This run uses the IHP SG13G2 PDK with a modified .lib file. The gates' delay, capacitance and power values were changed, so the results differ from those of the original IHP SG13G2. The other PDK files (.lef, .gds, wire RC) are unchanged.

[config.mk]
export PLATFORM = ihp-sg13g2
export DESIGN_NAME = ex_stage_mc
export DESIGN_NICKNAME = d
export VERILOG_FILES = /design/src/rtl/ex_stage_mc.sv
export SDC_FILE = /design/constraint.sdc
export NUM_CORES = 1
export LEC_CHECK = 0
export BUFFER_PORTS_ARGS = -buffer_cell sg13g2_buf_4
export CAP_MARGIN = 20
export CORE_AREA = 18 18 200 203
export DETAILED_ROUTE_END_ITERATION = 8
export DIE_AREA = 0 0 218 221
export GPL_ROUTABILITY_DRIVEN = 0
export GPL_TIMING_DRIVEN = 0
export LIB_FILES = /design/modified/sg13g2_stdcell_typ_1p20V_25C.lib
export RECOVER_POWER = 100
export SLEW_MARGIN = 20
export SYNTH_ARGS = -nofsm -noshare
export SYNTH_HDL_FRONTEND = slang
export SYNTH_SLANG_ARGS = --single-unit
export TNS_END_PERCENT = 50
[constraint.sdc]
create_clock -name clk -period 1.6 [get_ports clk]
set_clock_uncertainty 0.1 [all_clocks]
set_input_delay 0.24 -clock clk [delete_from_list [all_inputs] [get_ports clk]]
set_output_delay 0.24 -clock clk [all_outputs]
set_load 0.02 [all_outputs]
[src/rtl/ex_stage_mc.sv]
// Execute stage with EX/MEM pipeline register; forwarding muxes, 3-bit ALU and an
// iterative shift-add multiplier that is present only when EX_MULDIV_EN is defined.
module ex_stage_mc #(
    parameter int DATA_WIDTH = 16,
    parameter int ADDR_WIDTH = 8,
    parameter int IMM_WIDTH  = 8,
    parameter int REG_WIDTH  = 4
) (
    input  logic                  clk,
    input  logic                  rst,
    input  logic [ADDR_WIDTH-1:0] PCE_i,
    input  logic [DATA_WIDTH-1:0] r1_data_r_i,
    input  logic [DATA_WIDTH-1:0] r2_data_r_i,
    input  logic [IMM_WIDTH-1:0]  imm8E_i,
    input  logic [REG_WIDTH-1:0]  rsE_i,
    input  logic [REG_WIDTH-1:0]  rdE_i,
    input  logic [2:0]            ALUopE_i,
    input  logic                  RegWriteE_i,
    input  logic                  BranchE_i,
    input  logic                  MemReadE_i,
    input  logic                  RegDstE_i,
    input  logic                  MemWriteE_i,
    input  logic                  MemToRegE_i,
    input  logic                  MovE_i,
    input  logic                  jumpE_i,
    input  logic [DATA_WIDTH-1:0] WBResultM_i,
    input  logic [DATA_WIDTH-1:0] ResultW_i,
    input  logic [1:0]            alu_src1_i,
    input  logic [1:0]            alu_src2_i,
    input  logic                  flush_EX_MEM_i,
    input  logic                  stall_EX_MEM_i,
    output logic                  busy_o,
    output logic [ADDR_WIDTH-1:0] PCM_o,
    output logic [DATA_WIDTH-1:0] WriteDataM_o,
    output logic [IMM_WIDTH-1:0]  imm8M_o,
    output logic [REG_WIDTH-1:0]  rsM_o,
    output logic [REG_WIDTH-1:0]  WriteRegM_o,
    output logic [DATA_WIDTH-1:0] alu_outM_o,
    output logic                  RegWriteM_o,
    output logic                  BranchM_o,
    output logic                  MemReadM_o,
    output logic                  MemWriteM_o,
    output logic                  MemToRegM_o,
    output logic                  MovM_o,
    output logic                  jumpM_o
);
    localparam int SHW = $clog2(DATA_WIDTH);
    localparam logic [2:0] OP_MUL = 3'b110;

    typedef struct packed {
        logic [ADDR_WIDTH-1:0] pc;
        logic [DATA_WIDTH-1:0] write_data;
        logic [IMM_WIDTH-1:0]  imm;
        logic [REG_WIDTH-1:0]  rs;
        logic [REG_WIDTH-1:0]  write_reg;
        logic [DATA_WIDTH-1:0] alu_out;
        logic                  reg_write;
        logic                  branch;
        logic                  mem_read;
        logic                  mem_write;
        logic                  mem_to_reg;
        logic                  mov;
        logic                  jump;
    } exmem_t;

    logic [DATA_WIDTH-1:0] alu_in1, alu_in2, alu_result;
    exmem_t ex_fields, load_fields, exmem_reg, exmem_next;
    logic busy;

    always_comb begin
        case (alu_src1_i)
            2'd1:    alu_in1 = WBResultM_i;
            2'd2:    alu_in1 = ResultW_i;
            default: alu_in1 = r1_data_r_i;
        endcase
        case (alu_src2_i)
            2'd1:    alu_in2 = WBResultM_i;
            2'd2:    alu_in2 = ResultW_i;
            default: alu_in2 = r2_data_r_i;
        endcase
    end

    always_comb begin
        case (ALUopE_i)
            3'b000:  alu_result = alu_in1 + alu_in2;
            3'b001:  alu_result = alu_in1 - alu_in2;
            3'b010:  alu_result = {{(DATA_WIDTH-1){1'b0}}, (alu_in1 < alu_in2)};
            3'b011:  alu_result = alu_in1 & alu_in2;
            3'b100:  alu_result = alu_in1 | alu_in2;
            3'b101:  alu_result = alu_in1 ^ alu_in2;
            OP_MUL:  alu_result = '0;
            default: alu_result = alu_in1 << alu_in2[SHW-1:0];
        endcase
    end

    always_comb begin
        ex_fields            = '0;
        ex_fields.pc         = PCE_i;
        ex_fields.write_data = alu_in1;
        ex_fields.imm        = imm8E_i;
        ex_fields.rs         = rsE_i;
        ex_fields.write_reg  = RegDstE_i ? rsE_i : rdE_i;
        ex_fields.alu_out    = alu_result;
        ex_fields.reg_write  = RegWriteE_i;
        ex_fields.branch     = BranchE_i;
        ex_fields.mem_read   = MemReadE_i;
        ex_fields.mem_write  = MemWriteE_i;
        ex_fields.mem_to_reg = MemToRegE_i;
        ex_fields.mov        = MovE_i;
        ex_fields.jump       = jumpE_i;
    end

`ifdef EX_MULDIV_EN
    localparam int CNT_W = SHW + 1;

    typedef enum logic [1:0] {IDLE, BUSY, DONE} state_t;

    state_t                state_reg, state_next;
    logic [DATA_WIDTH-1:0] mcand_reg, mcand_next, mplier_reg, mplier_next;
    logic [CNT_W-1:0]      cnt_reg, cnt_next;
    exmem_t                lat_reg, lat_next;

    // lat_reg.alu_out doubles as the product accumulator.
    always_comb begin
        state_next  = state_reg;
        mcand_next  = mcand_reg;
        mplier_next = mplier_reg;
        cnt_next    = cnt_reg;
        lat_next    = lat_reg;
        busy        = 1'b0;
        case (state_reg)
            IDLE: begin
                if (ALUopE_i == OP_MUL && !flush_EX_MEM_i) begin
                    busy             = 1'b1;
                    state_next       = BUSY;
                    mcand_next       = alu_in1;
                    mplier_next      = alu_in2;
                    cnt_next         = '0;
                    lat_next         = ex_fields;
                    lat_next.alu_out = '0;
                end
            end
            BUSY: begin
                busy = 1'b1;
                if (mplier_reg[0])
                    lat_next.alu_out = lat_reg.alu_out + mcand_reg;
                mcand_next  = mcand_reg << 1;
                mplier_next = mplier_reg >> 1;
                cnt_next    = cnt_reg + 1'b1;
                if (cnt_reg == CNT_W'(DATA_WIDTH - 1))
                    state_next = DONE;
            end
            default: begin
                if (!stall_EX_MEM_i)
                    state_next = IDLE;
            end
        endcase
        if (flush_EX_MEM_i) begin
            state_next = IDLE;
            cnt_next   = '0;
        end
    end

    always_ff @(posedge clk) begin
        if (rst) begin
            state_reg  <= IDLE;
            mcand_reg  <= '0;
            mplier_reg <= '0;
            cnt_reg    <= '0;
            lat_reg    <= '0;
        end else begin
            state_reg  <= state_next;
            mcand_reg  <= mcand_next;
            mplier_reg <= mplier_next;
            cnt_reg    <= cnt_next;
            lat_reg    <= lat_next;
        end
    end

    assign load_fields = (state_reg == DONE) ? lat_reg : ex_fields;
`else
    assign busy        = 1'b0;
    assign load_fields = ex_fields;
`endif

    always_comb begin
        exmem_next = exmem_reg;
        if (flush_EX_MEM_i || (busy && !stall_EX_MEM_i)) begin
            exmem_next           = '0;
            exmem_next.write_reg = '1;
        end else if (!stall_EX_MEM_i) begin
            exmem_next = load_fields;
        end
    end

    always_ff @(posedge clk) begin
        if (rst)
            exmem_reg <= '0;
        else
            exmem_reg <= exmem_next;
    end

    assign busy_o       = busy;
    assign PCM_o        = exmem_reg.pc;
    assign WriteDataM_o = exmem_reg.write_data;
    assign imm8M_o      = exmem_reg.imm;
    assign rsM_o        = exmem_reg.rs;
    assign WriteRegM_o  = exmem_reg.write_reg;
    assign alu_outM_o   = exmem_reg.alu_out;
    assign RegWriteM_o  = exmem_reg.reg_write;
    assign BranchM_o    = exmem_reg.branch;
    assign MemReadM_o   = exmem_reg.mem_read;
    assign MemWriteM_o  = exmem_reg.mem_write;
    assign MemToRegM_o  = exmem_reg.mem_to_reg;
    assign MovM_o       = exmem_reg.mov;
    assign jumpM_o      = exmem_reg.jump;
endmodule
[ihp-sg13g2_excerpts/config.mk]
# Some lines of ihp-sg13g2/config.mk
# The design's config.mk overrides what is set with ?=.
export DONT_USE_CELLS += \
sg13g2_lgcp_1 \
sg13g2_sighold \
sg13g2_slgcp_1 \
sg13g2_dfrbp_2
export MIN_ROUTING_LAYER    ?= Metal2
export MAX_ROUTING_LAYER    ?= Metal5
[ihp-sg13g2_excerpts/tech.lef]
# Some lines of ihp-sg13g2/lef/sg13g2_tech.lef
LAYER Metal1
  TYPE ROUTING ;
  DIRECTION HORIZONTAL ;
  PITCH 0.42 ;
  WIDTH 0.16 ;
END Metal1
LAYER Metal2
  TYPE ROUTING ;
  DIRECTION VERTICAL ;
  PITCH 0.48 ;
  WIDTH 0.20 ;
END Metal2
LAYER Metal3
  TYPE ROUTING ;
  DIRECTION HORIZONTAL ;
  PITCH 0.42 ;
  WIDTH 0.20 ;
END Metal3
LAYER Metal4
  TYPE ROUTING ;
  DIRECTION VERTICAL ;
  PITCH 0.48 ;
  WIDTH 0.20 ;
END Metal4
LAYER Metal5
  TYPE ROUTING ;
  DIRECTION HORIZONTAL ;
  PITCH 0.42 ;
  WIDTH 0.20 ;
END Metal5
# Some lines of ihp-sg13g2/lef/sg13g2_stdcell.lef
SITE CoreSite
  CLASS CORE ;
  SIZE 0.48 BY 3.78 ;
END CoreSite
[ihp-sg13g2_excerpts/setRC.tcl]
# Some lines of ihp-sg13g2/setRC.tcl
# kohm/um and pF/um, for estimates until the routed wires are extracted.
set_layer_rc -layer Metal2 -resistance 2.53519E-03 -capacitance 1.69121E-04
set_layer_rc -layer Metal3 -resistance 1.54329E-03 -capacitance 1.82832E-04
set_layer_rc -layer Metal4 -resistance 6.31424E-04 -capacitance 1.66454E-04
set_layer_rc -layer Metal5 -resistance 6.84051E-04 -capacitance 8.57431E-05
set_wire_rc -signal -resistance 2.07259E-03 -capacitance 1.73072E-04
set_wire_rc -clock -resistance 2.48603E-03 -capacitance 1.44812E-04
[ihp-sg13g2_excerpts/modified/cells.lib]
/* modified .lib: these are not the original PDK's values */
/* An excerpt, not the whole library; the values are the modified ones that the flow read. Cells:
   for some kinds of gate, the type with the most total area after synthesis (run 1). It also covers
   part of the worst setup path after layout (run 1). Some of that path's arcs have their delay
   table, with only the index points near the path's slews and loads. Of an arc's conditions, only
   those that set its delay on the path are kept. Further tables are examples, with their first few
   index points only. Other cells, attributes and tables are omitted. */
/* /design/modified/sg13g2_stdcell_typ_1p20V_25C.lib (modified) */
library (sg13g2_stdcell_typ_1p20V_25C) {
  delay_model : table_lookup;
  capacitive_load_unit (1,pf);
  leakage_power_unit : "1pW";
  time_unit : "1ns";
  voltage_unit : "1V";
  nom_voltage : 1.2;
  power_lut_template (POWER_7x7ds1) {
    variable_1 : input_transition_time;
    variable_2 : total_output_net_capacitance;
  }
  lu_table_template (TIMING_DELAY_7x7ds1) {
    variable_1 : input_net_transition;
    variable_2 : total_output_net_capacitance;
  }
  power_lut_template (passive_POWER_7x1ds1) {
    variable_1 : input_transition_time;
  }
  cell (sg13g2_a21oi_1) {
    area : 9.072;
    cell_leakage_power : 244.981;
    pin (Y) {
      direction : "output";
      function : "!((A1*A2)+B1)";
      max_capacitance : 0.3;
      timing () {
        related_pin : "A1";
        timing_sense : negative_unate;
        timing_type : combinational;
        cell_fall (TIMING_DELAY_7x7ds1) {
          index_1 ("0.0186, 0.0966, 0.174");
          index_2 ("0.001, 0.0234");
          values ( \
            "0.0248769, 0.0845945", \
            "0.0432385, 0.111061", \
            "0.0547258, 0.134339" \
          );
        }
      }
      internal_power () {
        related_pin : "B1";
        rise_power (POWER_7x7ds1) {
          index_1 ("0.0186, 0.0966, 0.174");
          index_2 ("0.001, 0.0234, 0.039");
          values ( \
            "0.00319693, 0.00383479, 0.00377594", \
            "0.00311219, 0.00348001, 0.00354848", \
            "0.00333172, 0.00337089, 0.00345571" \
          );
        }
      }
    }
    pin (A1) {
      direction : "input";
      capacitance : 0.00301392;
    }
    pin (A2) {
      direction : "input";
      capacitance : 0.00304949;
    }
    pin (B1) {
      direction : "input";
      capacitance : 0.00287829;
    }
  }
  cell (sg13g2_and2_1) {
    area : 9.072;
    cell_leakage_power : 222.928;
    pin (X) {
      direction : "output";
      function : "(A*B)";
      max_capacitance : 0.3;
    }
    pin (A) {
      direction : "input";
      capacitance : 0.0020849;
    }
    pin (B) {
      direction : "input";
      capacitance : 0.00207962;
    }
  }
  cell (sg13g2_and3_1) {
    area : 12.7008;
    pin (X) {
      direction : "output";
      function : "(A*B*C)";
      max_capacitance : 0.3;
      timing () {
        related_pin : "A";
        timing_sense : positive_unate;
        timing_type : combinational;
        cell_fall (TIMING_DELAY_7x7ds1) {
          index_1 ("0.0186, 0.0966, 0.174");
          index_2 ("0.001, 0.0234");
          values ( \
            "0.0361987, 0.070416", \
            "0.0570278, 0.0921282", \
            "0.0703812, 0.10648" \
          );
        }
      }
    }
    pin (A) {
      direction : "input";
      capacitance : 0.00207929;
    }
    pin (B) {
      direction : "input";
      capacitance : 0.00206182;
    }
    pin (C) {
      direction : "input";
      capacitance : 0.00206843;
    }
  }
  cell (sg13g2_buf_1) {
    area : 7.2576;
    cell_leakage_power : 189.745;
    pin (X) {
      direction : "output";
      function : "A";
      max_capacitance : 0.3;
    }
    pin (A) {
      direction : "input";
      capacitance : 0.00172018;
    }
  }
  cell (sg13g2_buf_16) {
    area : 45.36;
    pin (X) {
      direction : "output";
      function : "A";
      max_capacitance : 4.8;
      timing () {
        related_pin : "A";
        timing_sense : positive_unate;
        timing_type : combinational;
        cell_rise (TIMING_DELAY_7x7ds1) {
          index_1 ("0.0186, 0.0966");
          index_2 ("0.001, 0.3744");
          values ( \
            "0.0347012, 0.080564", \
            "0.0580382, 0.104641" \
          );
        }
      }
    }
    pin (A) {
      direction : "input";
      capacitance : 0.0129579;
    }
  }
  cell (sg13g2_dfrbpq_1) {
    area : 48.9888;
    cell_leakage_power : 730.038;
    pin (Q) {
      direction : "output";
      function : "IQ";
      max_capacitance : 0.3;
      timing () {
        related_pin : "CLK";
        timing_sense : non_unate;
        timing_type : rising_edge;
        cell_rise (TIMING_DELAY_7x7ds1) {
          index_1 ("0.0186, 0.0966");
          index_2 ("0.001, 0.0234, 0.039");
          values ( \
            "0.0937872, 0.132934, 0.158923", \
            "0.11633, 0.155821, 0.18188" \
          );
        }
      }
    }
    pin (CLK) {
      direction : "input";
      capacitance : 0.00207726;
      internal_power () {
        rise_power (passive_POWER_7x1ds1) {
          index_1 ("0.0186, 0.0966");
          values ( \
            "0.0177853, 0.0171634" \
          );
        }
      }
    }
    pin (D) {
      direction : "input";
      capacitance : 0.00106471;
    }
    pin (RESET_B) {
      direction : "input";
      capacitance : 0.00381499;
    }
    ff (IQ,IQN) {
      clear : "RESET_B'";
      clocked_on : "CLK";
      next_state : "D";
    }
  }
  cell (sg13g2_inv_1) {
    area : 5.4432;
    cell_leakage_power : 137.977;
    pin (Y) {
      direction : "output";
      function : "!(A)";
      max_capacitance : 0.3;
      timing () {
        related_pin : "A";
        timing_sense : negative_unate;
        timing_type : combinational;
        cell_rise (TIMING_DELAY_7x7ds1) {
          index_1 ("0.0186, 0.0966");
          index_2 ("0.001, 0.0234, 0.039");
          values ( \
            "0.0108993, 0.0449954, 0.0679126", \
            "0.0211117, 0.0675109, 0.0913413" \
          );
        }
      }
    }
    pin (A) {
      direction : "input";
      capacitance : 0.00243733;
    }
  }
  cell (sg13g2_mux2_1) {
    area : 18.144;
    cell_leakage_power : 411.386;
    pin (X) {
      direction : "output";
      function : "(!S*A0)+(S*A1)";
      max_capacitance : 0.3;
      timing () {
        related_pin : "S";
        timing_sense : negative_unate;
        timing_type : combinational;
        when : "(A0 * !A1)";
        cell_fall (TIMING_DELAY_7x7ds1) {
          index_1 ("0.0186, 0.0966");
          index_2 ("0.001, 0.0234");
          values ( \
            "0.0734617, 0.108483", \
            "0.0911558, 0.126138" \
          );
        }
      }
      internal_power () {
        related_pin : "S";
        rise_power (POWER_7x7ds1) {
          index_1 ("0.0186, 0.0966");
          index_2 ("0.001, 0.0234, 0.039");
          values ( \
            "0.0123444, 0.012862, 0.0128994", \
            "0.0122202, 0.0127116, 0.012791" \
          );
        }
      }
    }
    pin (A0) {
      direction : "input";
      capacitance : 0.00261372;
    }
    pin (A1) {
      direction : "input";
      capacitance : 0.00271153;
    }
    pin (S) {
      direction : "input";
      capacitance : 0.00474729;
    }
  }
  cell (sg13g2_nand2_1) {
    area : 7.2576;
    cell_leakage_power : 168.991;
    pin (Y) {
      direction : "output";
      function : "!(A*B)";
      max_capacitance : 0.3;
    }
    pin (A) {
      direction : "input";
      capacitance : 0.00193357;
    }
    pin (B) {
      direction : "input";
      capacitance : 0.00199534;
    }
  }
  cell (sg13g2_nand3b_1) {
    area : 12.7008;
    pin (Y) {
      direction : "output";
      function : "!(!A_N*B*C)";
      max_capacitance : 0.3;
      timing () {
        related_pin : "A_N";
        timing_sense : positive_unate;
        timing_type : combinational;
        cell_rise (TIMING_DELAY_7x7ds1) {
          index_1 ("0.0186, 0.0966");
          index_2 ("0.001, 0.0234");
          values ( \
            "0.0494171, 0.10755", \
            "0.0795123, 0.138215" \
          );
        }
      }
    }
    pin (A_N) {
      direction : "input";
      capacitance : 0.00148912;
    }
    pin (B) {
      direction : "input";
      capacitance : 0.00199197;
    }
    pin (C) {
      direction : "input";
      capacitance : 0.00200319;
    }
  }
  cell (sg13g2_nor2_1) {
    area : 7.2576;
    cell_leakage_power : 97.8497;
    pin (Y) {
      direction : "output";
      function : "!(A+B)";
      max_capacitance : 0.3;
      timing () {
        related_pin : "A";
        timing_sense : negative_unate;
        timing_type : combinational;
        cell_rise (TIMING_DELAY_7x7ds1) {
          index_1 ("0.0186, 0.0966, 0.174");
          index_2 ("0.001, 0.0234, 0.039");
          values ( \
            "0.0390115, 0.160813, 0.244307", \
            "0.0610179, 0.189757, 0.273533", \
            "0.0729752, 0.215012, 0.299856" \
          );
        }
      }
    }
    pin (A) {
      direction : "input";
      capacitance : 0.00304068;
    }
    pin (B) {
      direction : "input";
      capacitance : 0.00291906;
    }
  }
  cell (sg13g2_o21ai_1) {
    area : 9.072;
    cell_leakage_power : 157.034;
    pin (Y) {
      direction : "output";
      function : "!((A1+A2)*B1)";
      max_capacitance : 0.3;
      timing () {
        related_pin : "A1";
        timing_sense : negative_unate;
        timing_type : combinational;
        cell_rise (TIMING_DELAY_7x7ds1) {
          index_1 ("0.0186, 0.0966");
          index_2 ("0.001, 0.0234");
          values ( \
            "0.0427786, 0.143121", \
            "0.0610229, 0.16386" \
          );
        }
      }
    }
    pin (A1) {
      direction : "input";
      capacitance : 0.00293325;
    }
    pin (A2) {
      direction : "input";
      capacitance : 0.00290632;
    }
    pin (B1) {
      direction : "input";
      capacitance : 0.00279238;
    }
  }
  cell (sg13g2_or2_1) {
    area : 9.072;
    cell_leakage_power : 137.874;
    pin (X) {
      direction : "output";
      function : "(A+B)";
      max_capacitance : 0.3;
      timing () {
        related_pin : "A";
        timing_sense : positive_unate;
        timing_type : combinational;
        cell_rise (TIMING_DELAY_7x7ds1) {
          index_1 ("0.0186, 0.0966, 0.174");
          index_2 ("0.001, 0.0234");
          values ( \
            "0.0383294, 0.0831919", \
            "0.0636007, 0.108819", \
            "0.079898, 0.125708" \
          );
        }
      }
    }
    pin (A) {
      direction : "input";
      capacitance : 0.00237;
    }
    pin (B) {
      direction : "input";
      capacitance : 0.00220524;
    }
  }
  cell (sg13g2_tiehi) {
    area : 7.2576;
    cell_leakage_power : 84.1958;
    pin (L_HI) {
      direction : "output";
      function : "1";
    }
  }
  cell (sg13g2_xnor2_1) {
    area : 14.5152;
    cell_leakage_power : 333.052;
    pin (Y) {
      direction : "output";
      function : "!(A^B)";
      max_capacitance : 0.3;
      timing () {
        related_pin : "A";
        timing_sense : non_unate;
        timing_type : combinational;
        cell_rise (TIMING_DELAY_7x7ds1) {
          index_1 ("0.0186, 0.0966");
          index_2 ("0.001, 0.0234, 0.039");
          values ( \
            "0.0304618, 0.104392, 0.154754", \
            "0.0458852, 0.122406, 0.172972" \
          );
        }
      }
    }
    pin (A) {
      direction : "input";
      capacitance : 0.00522826;
    }
    pin (B) {
      direction : "input";
      capacitance : 0.00473213;
    }
  }
}
The following results are with the modified .lib, not the original.
## The excerpt's cells in the synthesized netlist (run 1)

Instances and area:

| library cell | count | area (µm²) |
|---|---|---|
| dfrbpq_1 | 63 | 3086.3 |
| mux2_1 | 87 | 1578.5 |
| a21oi_1 | 99 | 898.1 |
| nand2_1 | 113 | 820.1 |
| o21ai_1 | 68 | 616.9 |
| nor2_1 | 83 | 602.4 |
| buf_1 | 58 | 420.9 |
| xnor2_1 | 19 | 275.8 |
| inv_1 | 32 | 174.2 |
| and2_1 | 19 | 172.4 |
| buf_16 | 2 | 90.7 |
| nand3b_1 | 5 | 63.5 |
| or2_1 | 4 | 36.3 |
| and3_1 | 2 | 25.4 |
| tiehi | 1 | 7.3 |
| types not in the excerpt (22) | 247 | 2839.2 |
| all cells | 902 | 11707.9 |

## Worst setup path after layout (run 1), arc by arc

Extracted parasitics: loads include the wires, and delays are computed at the effective capacitance, not at the whole load.

| start of the path | value |
|---|---|
| path kind | input to register |
| arrival at the input port | 0.2400 ns |

Arc by arc:

| library cell | pins | edges | input wire delay (ns) | input slew (ns) | output load (pF) | cell delay (ns) | arrival at the output (ns) |
|---|---|---|---|---|---|---|---|
| buf_16 | A -> X | rise -> rise | 0.0003 | 0.0006 | 0.0302 | 0.0328 | 0.2731 |
| buf_16 | A -> X | rise -> rise | 0.0004 | 0.0127 | 0.0242 | 0.0357 | 0.3092 |
| buf_16 | A -> X | rise -> rise | 0.0004 | 0.0122 | 0.0411 | 0.0376 | 0.3472 |
| mux2_1 | S -> X | rise -> fall | 0.0004 | 0.0145 | 0.0065 | 0.0812 | 0.4287 |
| mux2_2 | A1 -> X | fall -> fall | 0.0001 | 0.0230 | 0.0193 | 0.0815 | 0.5103 |
| buf_2 | A -> X | fall -> fall | 0.0006 | 0.0317 | 0.0039 | 0.0440 | 0.5549 |
| nand2b_1 | A_N -> Y | fall -> fall | 0.0000 | 0.0125 | 0.0094 | 0.0864 | 0.6413 |
| and3_1 | A -> X | fall -> fall | 0.0001 | 0.0601 | 0.0064 | 0.0557 | 0.6971 |
| a221oi_1 | A1 -> Y | fall -> rise | 0.0001 | 0.0188 | 0.0039 | 0.0838 | 0.7809 |
| buf_2 | A -> X | rise -> rise | 0.0000 | 0.0739 | 0.0216 | 0.0708 | 0.8518 |
| buf_1 | A -> X | rise -> rise | 0.0004 | 0.0342 | 0.0070 | 0.0459 | 0.8981 |
| a21oi_2 | B1 -> Y | rise -> fall | 0.0001 | 0.0235 | 0.0045 | 0.0161 | 0.9142 |
| a221oi_1 | C1 -> Y | fall -> rise | 0.0000 | 0.0253 | 0.0066 | 0.0663 | 0.9806 |
| a221oi_1 | A2 -> Y | rise -> fall | 0.0000 | 0.0931 | 0.0068 | 0.0718 | 1.0523 |
| buf_2 | A -> X | fall -> fall | 0.0001 | 0.0582 | 0.0124 | 0.0588 | 1.1112 |
| nand2b_1 | A_N -> Y | fall -> fall | 0.0002 | 0.0200 | 0.0080 | 0.0841 | 1.1955 |
| a221oi_1 | B1 -> Y | fall -> rise | 0.0001 | 0.0580 | 0.0050 | 0.0913 | 1.2868 |
| nand3b_1 | A_N -> Y | rise -> rise | 0.0000 | 0.0816 | 0.0065 | 0.0880 | 1.3749 |
| a21oi_1 | A1 -> Y | rise -> fall | 0.0001 | 0.0521 | 0.0022 | 0.0362 | 1.4112 |
| nand3b_1 | A_N -> Y | fall -> fall | 0.0000 | 0.0250 | 0.0147 | 0.1466 | 1.5577 |
| a221oi_1 | B1 -> Y | fall -> rise | 0.0003 | 0.1324 | 0.0037 | 0.0981 | 1.6562 |

| at the end point | value |
|---|---|
| data arrival time | 1.6562 ns |
| required time | 1.5730 ns |
| slack | -0.0832 ns |

The following results are with the modified .lib, not the original.
==> results of run 1 <==
-- kinds of logic (layout without fill, tap and decap cells) --
logic type | after synthesis | after routing | share of synthesized area, %
flops | 63 | 63 | 26.4
xor+xnor | 29 | 29 | 3.60
mux | 90 | 90 | 14.3
buf+inv | 121 | 460 | 9.24
simple gates | 366 | 366 | 25.9
other cells | 2 | 64 | 0.124
compound gates | 231 | 231 | 20.4
-- power by group --
| group | total (W) | internal [W] | switching, W |
|---|---|---|---|
| combinational | 0.00210 | 0.00115 | 0.000952 |
| sequential | 0.00358 | 0.00357 | 0.0000155 |
| clock | 0.00208 | 0.00161 | 0.000467 |
| total | 0.00776 | 0.00633 | 0.00143 |
-- Yosys cell counts (all sizes together) --
library cell,n,area (sq um)
nand2,113,820
o21ai,68,617
a221oi,43,624
and4,2,29.0
a21oi,102,942
tielo,1,7.26
nor2b,20,181
nand3,17,154
nand3b,5,63.5
or2,4,36.3
or4,2,29.0
nand4,1,10.9
and2,19,172
and3,2,25.4
or3,2,25.4
xor2,10,145
mux2,88,1600
tiehi,1,7.26
mux4,2,76.2
a22oi,10,108
nor3,17,169
a21o,8,102
xnor2,19,276
dfrbpq,63,3090
nand2b,78,708
inv,33,181
nor2,84,613
buf,88,900
-- path summary, 6_finish.rpt --
check	start	end	slack, ns	cells past startpoint
worst max-delay path	alu_src1_i[1]	alu_outM_o[12]	-0.08	21
worst min register to register	alu_outM_o[3]	alu_outM_o[3]	0.07	2
worst min-delay path	alu_outM_o[3]	alu_outM_o[3]	0.07	2
worst max register to register	WriteRegM_o[3]	WriteRegM_o[3]	1.19	3
-- routing by layer --
metal	vias to the layer above	GRT usage, %	share of wire (%)
Metal4	4	0.651	5.4
Metal5	-	0	0.025
Metal3	282	15.7	45
Metal1	3885	-	-
Metal2	3460	24.0	50
-- state kept, by name (all words and copies together) (netlist names) --
name and count:
WriteDataM_o 16, alu_outM_o 16, PCM_o 8, imm8M_o 8, WriteRegM_o 4, rsM_o 4, BranchM_o 1, MemReadM_o 1
MemToRegM_o 1, MemWriteM_o 1, MovM_o 1, RegWriteM_o 1, jumpM_o 1
-- worst max-delay path: stages --
cell and delay (ns):
buf_16 0.03, buf_16 0.04, buf_16 0.04, mux2_1 0.08, mux2_2 0.08, buf_2 0.04, nand2b_1 0.09, and3_1 0.06
a221oi_1 0.08, buf_2 0.07, buf_1 0.05, a21oi_2 0.02, a221oi_1 0.07, a221oi_1 0.07, buf_2 0.06, nand2b_1 0.08
a221oi_1 0.09, nand3b_1 0.09, a21oi_1 0.04, nand3b_1 0.15, a221oi_1 0.10
-- per-stage QoR --
stage / TNS (ns) / util, % / hold WS, ns / cells / instance area [sq um]
2_1_floorplan: 0 / - / 0.0888 / 964 / 12200
3_3_place_gp: -1.06 / 43.9 / 0.0670 / 1123 / 14500
3_5_place_dp: -3.80 / 45.4 / 0.0698 / 1190 / 15000
4_1_cts: -0.0675 / 50.7 / 0.0612 / 1301 / 16700
5_1_grt: -0.606 / 50.4 / 0.0690 / 1303 / 16600
6_report: -0.240 / 50.4 / 0.0691 / 1303 / 16600
-- final cells by class --
type | count | share of cell area, %
Buffer | 85 | 5.88
Tie cell | 64 | 2.80
Sequential cell | 63 | 18.6
Inverter | 33 | 1.10
Clock buffer | 18 | 4.57
Multi-Input combinational cell | 716 | 46.3
Timing Repair Buffer | 324 | 20.8
-- what timing repair did --
item | in CTS | in global routing
setup endpoints to repair | 10 | 11
pin swaps | 29 | 38
setup buffers | 94 | 24
cloned | 0 | 0
gates resized for setup | 51 | 65
==> flow_summary_export.csv, run 1 <==
group,metric,value,unit
outcome,status,"finished with violations",
outcome,violations,"max-fanout violations, negative setup slack",
grt,grt_overflow,0,
setup_path,startpoint_type,"input pin",
timing,rsz0062_at_grt,"yes",
yosys,synth_area,11700,sq um
layout,drive_gt1_share,17.7,%
grt,grt_usage,9.82,%
detailed_routing,wl_metal4,1940,um
place,io_buffers,159,
yosys,ys_ff_latch,63,
detailed_routing,drc,0,
min_path,holdCritPathClass,"flop to flop",
grt,grt_pass1_wl,54100,um
clock_network,numCtsBuffers,17,
setup_path,worstPathArrival,1.66,ns
yosys,avgSynthCellArea,13.0,sq um
pwr,finalPower,0.00776,W
place,pre_cts_slack,-0.484,ns
grt,grt_max_degree,17,
yosys,postSynthCellCount,902,
timing,drv_slew,0,
setup_path,crit_path_end_kind,"flop",
layout,syn_to_final_growth,41.8,%
die,taps,0,
yosys,yosys_warnings,1,
detailed_routing,wl,35700,um
place,dp_hpwl,27900,um
clock_network,path_clk_slew,0.01,ns
yosys,yosysUniqueCellTypes,37,
detailed_routing,vias,7631,
die,die_width,218,um
setup_path,critical_path_class,"input pin to flop",
timing,hold_viol_final,0,
die,start_util,35.6,%
pwr,power_density,468,nW/um^2
clock_network,cts_tree,"built",
clock_network,htreeDepth,4,
detailed_routing,wl_per_cell,27.4,um
setup_path,crit_required,1.57,ns
yosys,ys_seq_area_share,26.4,%
setup_path,cp_max_fo,6,
detailed_routing,antenna_left,0,
clock_network,cts_hold_buffers,0,
clock_network,clkLatencyLatePin,0.15,ns
clock_network,clockBufferDepth,2,
die,rows,48,
detailed_routing,drt-pass1-iter-count,4,
timing,max_freq,594,MHz
layout,antenna_cells,0,
layout,nets,1411,
timing,setup_ws,-0.0832,ns
layout,multi_input_area,7690,sq um
timing,worst_slew_pin_slew,0.497,ns
timing,setup_viol,6,
grt,grt_pass1_vias,7743,
layout,fillCellCount,2005,
layout,layout_commonest_cell,"buf_1",
layout,regArea,3090,sq um
grt,grt_antenna_before_repair,0,
run,cap_viol_max_count,0,
timing,min_period_over_period,105,%
layout,final_cell_mix,"buf_1 (245), buf_4 (103), nand2_1 (103)",
pwr,p_leak,1690,nW
timing,drv_fanout,1,
die,die_height,221,um
detailed_routing,wirelength_metal2,17700,um
detailed_routing,drt-initial-drc-count,457,
clock_network,cts-root-buf,"buf_8",
die,die_area,48200,sq um
timing,max_slew_margin,80.2,%
clock_network,cts_num_sinks,63,
pwr,max-vdd-ir-drop,17600,uV
die,core_area,32900,sq um
timing,min_period,1.68,ns
detailed_routing,drt-vias-per-instance,5.86,
detailed_routing,wl_metal3,16000,um
die,ios,171,
Note: power is estimated with default switching activity, not from simulation.
==> run 2: changes to the inputs <==
CORE_AREA = 18 18 170 173   (was 18 18 200 203)
DIE_AREA = 0 0 188 191   (was 0 0 218 221)
PLACE_DENSITY = 0.79   (was default)
The following results are with the modified .lib, not the original.
==> run 2 against run 1 <==
The run still ends with max-fanout violations, negative setup slack unresolved. Cell area is 1.1% lower. Via count is 2.7% higher. Critical path type unchanged. Register-to-register slack hardly changed.
==> flow_summary_export.csv, run 2 (synthesized netlist as in run 1, its figures left out) <==
group,metric,value,unit
timing,max_slew_margin,77.0,%
detailed_routing,vias,7840,
detailed_routing,drt-pass1-iter-count,4,
timing,hold_viol_final,0,
setup_path,crit_required,1.57,ns
timing,worst_slew_pin_slew,0.577,ns
clock_network,clockBufferDepth,2,
setup_path,rr_worst_depth,3,
pwr,finalPower,0.00775,W
die,ios,171,
die,die_width,188,um
place,pre_cts_slack,-0.456,ns
layout,fillCellCount,1145,
timing,drv_slew,0,
grt,use_metal3,19.7,%
grt,grt_max_degree,17,
detailed_routing,drc,0,
clock_network,clkLatencyLatePin,0.15,ns
min_path,hp-start,"alu_outM_o[12]",
clock_network,numCtsBuffers,17,
clock_network,cts_num_sinks,63,
setup_path,crit_path_end_kind,"flop",
die,core_area,22900,sq um
clock_network,htreeDepth,4,
run,cap_viol_max_count,0,
grt,grt_antenna_before_repair,0,
place,dp_hpwl,27200,um
clock_network,cts-root-buf,"buf_8",
die,die_area,35900,sq um
detailed_routing,antenna_left,0,
setup_path,cp_max_fo,8,
outcome,violations,"max-fanout violations, negative setup slack",
outcome,status,"finished with violations",
detailed_routing,wl,35100,um
detailed_routing,drt-initial-drc-count,595,
clock_network,path_clk_slew,0.01,ns
timing,min_period,1.71,ns
setup_path,reg2reg_slack,1.19,ns
layout,drive_gt1_share,15.5,%
clock_network,cts_tree,"built",
grt,grt_usage,13.0,%
setup_path,worstPathArrival,1.68,ns
layout,syn_to_final_growth,40.3,%
timing,drv_fanout,1,
timing,min_period_over_period,107,%
die,taps,0,
layout,nets,1418,
pwr,power_density,472,nW/um^2
timing,setup_viol,10,
grt,grt_pass1_wl,54100,um
pwr,p_leak,819,nW
die,start_util,51.1,%
layout,final_cell_mix,"buf_1 (266), nand2_1 (104), buf_4 (103)",
grt,grt_overflow,0,
pwr,max-vdd-ir-drop,7310,uV
place,io_buffers,159,
timing,rsz0062_at_grt,"yes",
timing,setup_ws,-0.108,ns
setup_path,worstReg2RegEnd,"WriteRegM_o[3]",
timing,whs,0.0664,ns
min_path,hold_depth,2,
grt,grtUsagemetal2,33.0,%
grt,grt_pass1_vias,7818,
layout,post-route-util,71.6,%
die,rows,40,
detailed_routing,wl_per_cell,26.8,um
timing,max_freq,585,MHz
detailed_routing,drt-vias-per-instance,5.98,
setup_path,r2r-start,"WriteRegM_o[3]",
die,die_height,191,um
layout,antenna_cells,0,
min_path,holdCritPathClass,"flop to flop",
layout,layout_commonest_cell,"buf_1",
setup_path,startpoint_type,"input pin",
grt,globalRoutemetal4Util,0.905,%
min_path,whs_endpoint,"alu_outM_o[12]",
setup_path,critical_path_class,"input pin to flop",
grt,top_usage_layer,"Metal2",
run 2: power breakdown:
part	switching (W)	internal (W)
Combinational	0.000950	0.00112
Sequential	0.0000154	0.00357
Clock	0.000481	0.00161
Total	0.00145	0.00630
run 2: critical path, cell delays in order:
cell and delay [ns]:
buf_16 0.03, buf_16 0.04, buf_16 0.04, mux2_1 0.08, mux2_2 0.07, buf_8 0.05, buf_16 0.04, nand2b_1 0.04
buf_1 0.04, nand2b_1 0.05, a221oi_1 0.07, buf_2 0.07, buf_1 0.04, a221oi_1 0.02, or4_1 0.15, o21ai_1 0.08
buf_1 0.05, a221oi_1 0.03, buf_2 0.06, nor2_2 0.06, buf_1 0.05, buf_1 0.04, a21oi_1 0.05, xnor2_1 0.05
a221oi_1 0.10, nor3_1 0.05
run 2: routing by layer:
| metal | vias to the layer above | share of wire, % | wire length (um) |
|---|---|---|---|
| Metal5 | - | 0.11 | 39 |
| Metal4 | 8 | 7.3 | 2560 |
| Metal3 | 339 | 42 | 14900 |
| Metal2 | 3583 | 50 | 17700 |
| Metal1 | 3910 | - | - |
run 2: final cells by class:
type | count | area [sq um] | share of cell area [%]
plain buffers | 86 | 918 | 5.59
clock buffers | 18 | 758 | 4.62
inverters | 33 | 183 | 1.12
multi-input cells | 716 | 7630 | 46.5
flip-flops and latches | 63 | 3090 | 18.8
tie cells | 64 | 464 | 2.83
repair buffers | 330 | 3380 | 20.6
run 2: metrics by stage:
stage | cell area (sq um) | setup TNS, ns | cells
global route | 16400 | -1.66 | 1310
detailed placement | 15000 | -3.68 | 1190
CTS | 16700 | -0.0207 | 1300
floorplan | 12200 | 0 | 964
global placement | 14500 | -0.929 | 1123
finish | 16400 | -0.662 | 1310
run 2: what timing repair did:
action,in CTS,in global routing
pin swaps,33,33
hold buffers,0,0
gates resized for setup,59,23
setup endpoints to repair,10,13
setup buffers,94,29
run 2: worst max path at each step:
| stage | to | start | cells after the start |
|---|---|---|---|
| 6_report | alu_outM_o[13] | alu_src1_i[1] | 26 |
| 3_5_place_dp | alu_outM_o[15] | alu_src1_i[1] | 22 |
| 4_1_cts | alu_outM_o[12] | alu_src1_i[1] | 22 |
| 3_3_place_gp | alu_outM_o[12] | alu_src1_i[1] | 17 |
| 5_1_grt | alu_outM_o[15] | alu_src1_i[1] | 21 |
| 2_1_floorplan | alu_outM_o[15] | alu_src1_i[1] | 18 |
==> run 3: changes to the inputs <==
SKIP_LAST_GASP = 1   (was default)
The following results are with the modified .lib, not the original.
==> run 3 against run 2 <==
The flow still finishes with violations (max-fanout violations, negative setup slack). Clock power is essentially flat. Routed wire length fell by 1.0%. Final cell count down 0.61%. Maximum frequency fell by 0.55%. Highest routed layer unchanged.
==> flow_summary_export.csv, run 3 (synthesized netlist as in run 1, its figures left out) <==
group,metric,value,unit
outcome,status,"finished with violations",
outcome,violations,"max-fanout violations, negative setup slack",
pwr,p_int,0.00627,W
timing,hold_viol_final,0,
setup_path,r2r-start,"WriteRegM_o[3]",
setup_path,cpMaxStageDelayCell,"or4_1",
detailed_routing,wl_per_cell,26.7,um
min_path,whs_endpoint,"alu_outM_o[12]",
die,ios,171,
layout,regArea,3090,sq um
setup_path,cp_cell_sequence,"buf_16 > buf_16 > buf_16 > mux2_1 > mux2_2 > buf_2 > nand2b_1 > and3_1 > a221oi_1 > buf_2 > buf_1 > a221oi_1 > or4_1 > o21ai_1 > buf_1 > a221oi_1 > buf_2 > nor2_2 > a221oi_1 > buf_4 > or4_1 > and3_1 > a221oi_1",
layout,multi_input_area,7620,sq um
timing,min_period,1.72,ns
pwr,switching_share,18.6,%
pwr,power_density,474,nW/um^2
setup_path,cp_max_fo,8,
min_path,hold_depth,2,
min_path,hp-start,"alu_outM_o[12]",
timing,drv_slew,0,
detailed_routing,antenna_left,0,
timing,min_period_over_period,107,%
setup_path,crit_path_end_kind,"flop",
detailed_routing,drt-pass1-iter-count,7,
setup_path,worstReg2RegEnd,"WriteRegM_o[3]",
grt,grt_overflow,0,
timing,max_slew_margin,78.5,%
layout,final_cell_mix,"buf_1 (260), nand2_1 (106), buf_4 (104)",
clock_network,cts-root-buf,"buf_8",
run,cap_viol_max_count,0,
detailed_routing,wl,34800,um
detailed_routing,wirelength_metal2,17400,um
setup_path,critPathMaxStageDelay,0.15,ns
die,taps,0,
clock_network,cts_tree,"built",
min_path,holdCritPathClass,"flop to flop",
timing,setup_viol,10,
detailed_routing,drc,0,
layout,fillCellCount,1157,
pwr,comb_power_share,26.3,%
clock_network,numCtsBuffers,17,
grt,grt_usage,12.9,%
layout,final_cell_count_no_fill,1302,
detailed_routing,wl_metal4,2490,um
pwr,seqPwrFrac,46.5,%
pwr,p_leak,827,nW
setup_path,rr_worst_depth,3,
clock_network,clockBufferDepth,2,
die,core_area,22900,sq um
detailed_routing,drt-vias-per-instance,5.99,
clock_network,cts_num_sinks,63,
clock_network,path_clk_slew,0.01,ns
pwr,clkPwrFrac,27.2,%
pwr,power.switching,0.00144,W
layout,layout_commonest_cell,"buf_1",
die,die_width,188,um
layout,drive_gt1_share,15.1,%
timing,whs,0.0678,ns
detailed_routing,wl_metal3,14800,um
die,start_util,51.1,%
timing,setup_ws,-0.118,ns
die,die_area,35900,sq um
timing,worst_slew_pin_slew,0.538,ns
setup_path,worstPathArrival,1.69,ns
detailed_routing,highest_layer,"Metal5",
grt,grt_max_degree,17,
place,io_buffers,159,
setup_path,reg2reg_slack,1.19,ns
layout,nets,1410,
layout,antenna_cells,0,
detailed_routing,vias,7793,
pwr,max-vdd-ir-drop,7450,uV
place,dp_hpwl,27200,um
timing,drv_fanout,1,
detailed_routing,drt-initial-drc-count,597,
setup_path,critical_path.most_common_cell,"a221oi_1",
grt,grt_pass1_wl,53900,um
die,rows,40,
layout,syn_to_final_growth,39.0,%
die,die_height,191,um
place,placed_cells,1190,
timing,rsz0062_at_grt,"yes",
timing,max_freq,582,MHz
grt,grt_antenna_before_repair,0,
setup_path,critical_path_class,"input pin to flop",
clock_network,htreeDepth,4,
setup_path,crit_required,1.57,ns
setup_path,startpoint_type,"input pin",
grt,grt_pass1_vias,7817,
clock_network,clkLatencyLatePin,0.15,ns
run 3: worst max-delay path: cells and delay by family:
family / cells / cell delay [ns]
buffers and inverters: 9 / 0.43
and+or+nand+nor: 6 / 0.52
AOI/OAI and AO/OA: 6 / 0.34
muxes: 2 / 0.15
run 3: final cells by class:
| class | instances | share of cell area, % |
|---|---|---|
| buffer | 86 | 5.49 |
| clock buffer | 18 | 4.66 |
| inverter | 33 | 1.13 |
| multi-input combinational | 716 | 46.8 |
| sequential | 63 | 19.0 |
| tie | 64 | 2.85 |
| timing repair buffer | 322 | 20.1 |
run 3: stage by stage:
stage | utilization (%) | setup WS, ns | TNS (ns) | power, W | area, sq um
after detailed placement | 65.2 | -0.456 | -3.68 | 0.00539 | 15000
after CTS | 72.7 | -0.0119 | -0.0418 | 0.00767 | 16700
after floorplan | - | 0.00927 | 0 | 0.00484 | 12200
after global placement | 63.1 | -0.174 | -0.929 | 0.00530 | 14500
final | 70.9 | -0.118 | -0.890 | 0.00770 | 16300
after global routing | 70.9 | -0.212 | -1.84 | 0.00794 | 16300
run 3: worst max-delay path by stage:
stage                        from             end  cells after the start
floorplan           alu_src1_i[1]  alu_outM_o[15]                     18
global placement    alu_src1_i[1]  alu_outM_o[12]                     17
detailed placement  alu_src1_i[1]  alu_outM_o[15]                     22
CTS                 alu_src1_i[1]   alu_outM_o[3]                     35
global route        alu_src1_i[1]  alu_outM_o[12]                     21
finish              alu_src1_i[1]  alu_outM_o[15]                     23
run 3: routing by layer:
| layer | track usage, % | vias to the layer above |
|---|---|---|
| Metal4 | 0.754 | 8 |
| Metal2 | 32.9 | 3528 |
| Metal1 | - | 3896 |
| Metal3 | 19.6 | 361 |
| Metal5 | 0.0289 | - |
run 3: timing repair:
item                       4_1_cts  5_1_grt
hold buffers                     0        0
cloned                           0        0
pin swaps                       31       35
setup endpoints to repair       10       14
setup buffers                   94       22
resized for setup               55       16
run 3: power by group through the flow:
| stage | combinational [W] | sequential, W | clock (W) |
|---|---|---|---|
| floorplan | 0.00120 | 0.00363 | 0 |
| global placement | 0.00170 | 0.00360 | 0 |
| detailed placement | 0.00178 | 0.00360 | 0 |
| CTS | 0.00198 | 0.00359 | 0.00210 |
| global route | 0.00219 | 0.00359 | 0.00217 |
| finish | 0.00203 | 0.00358 | 0.00210 |
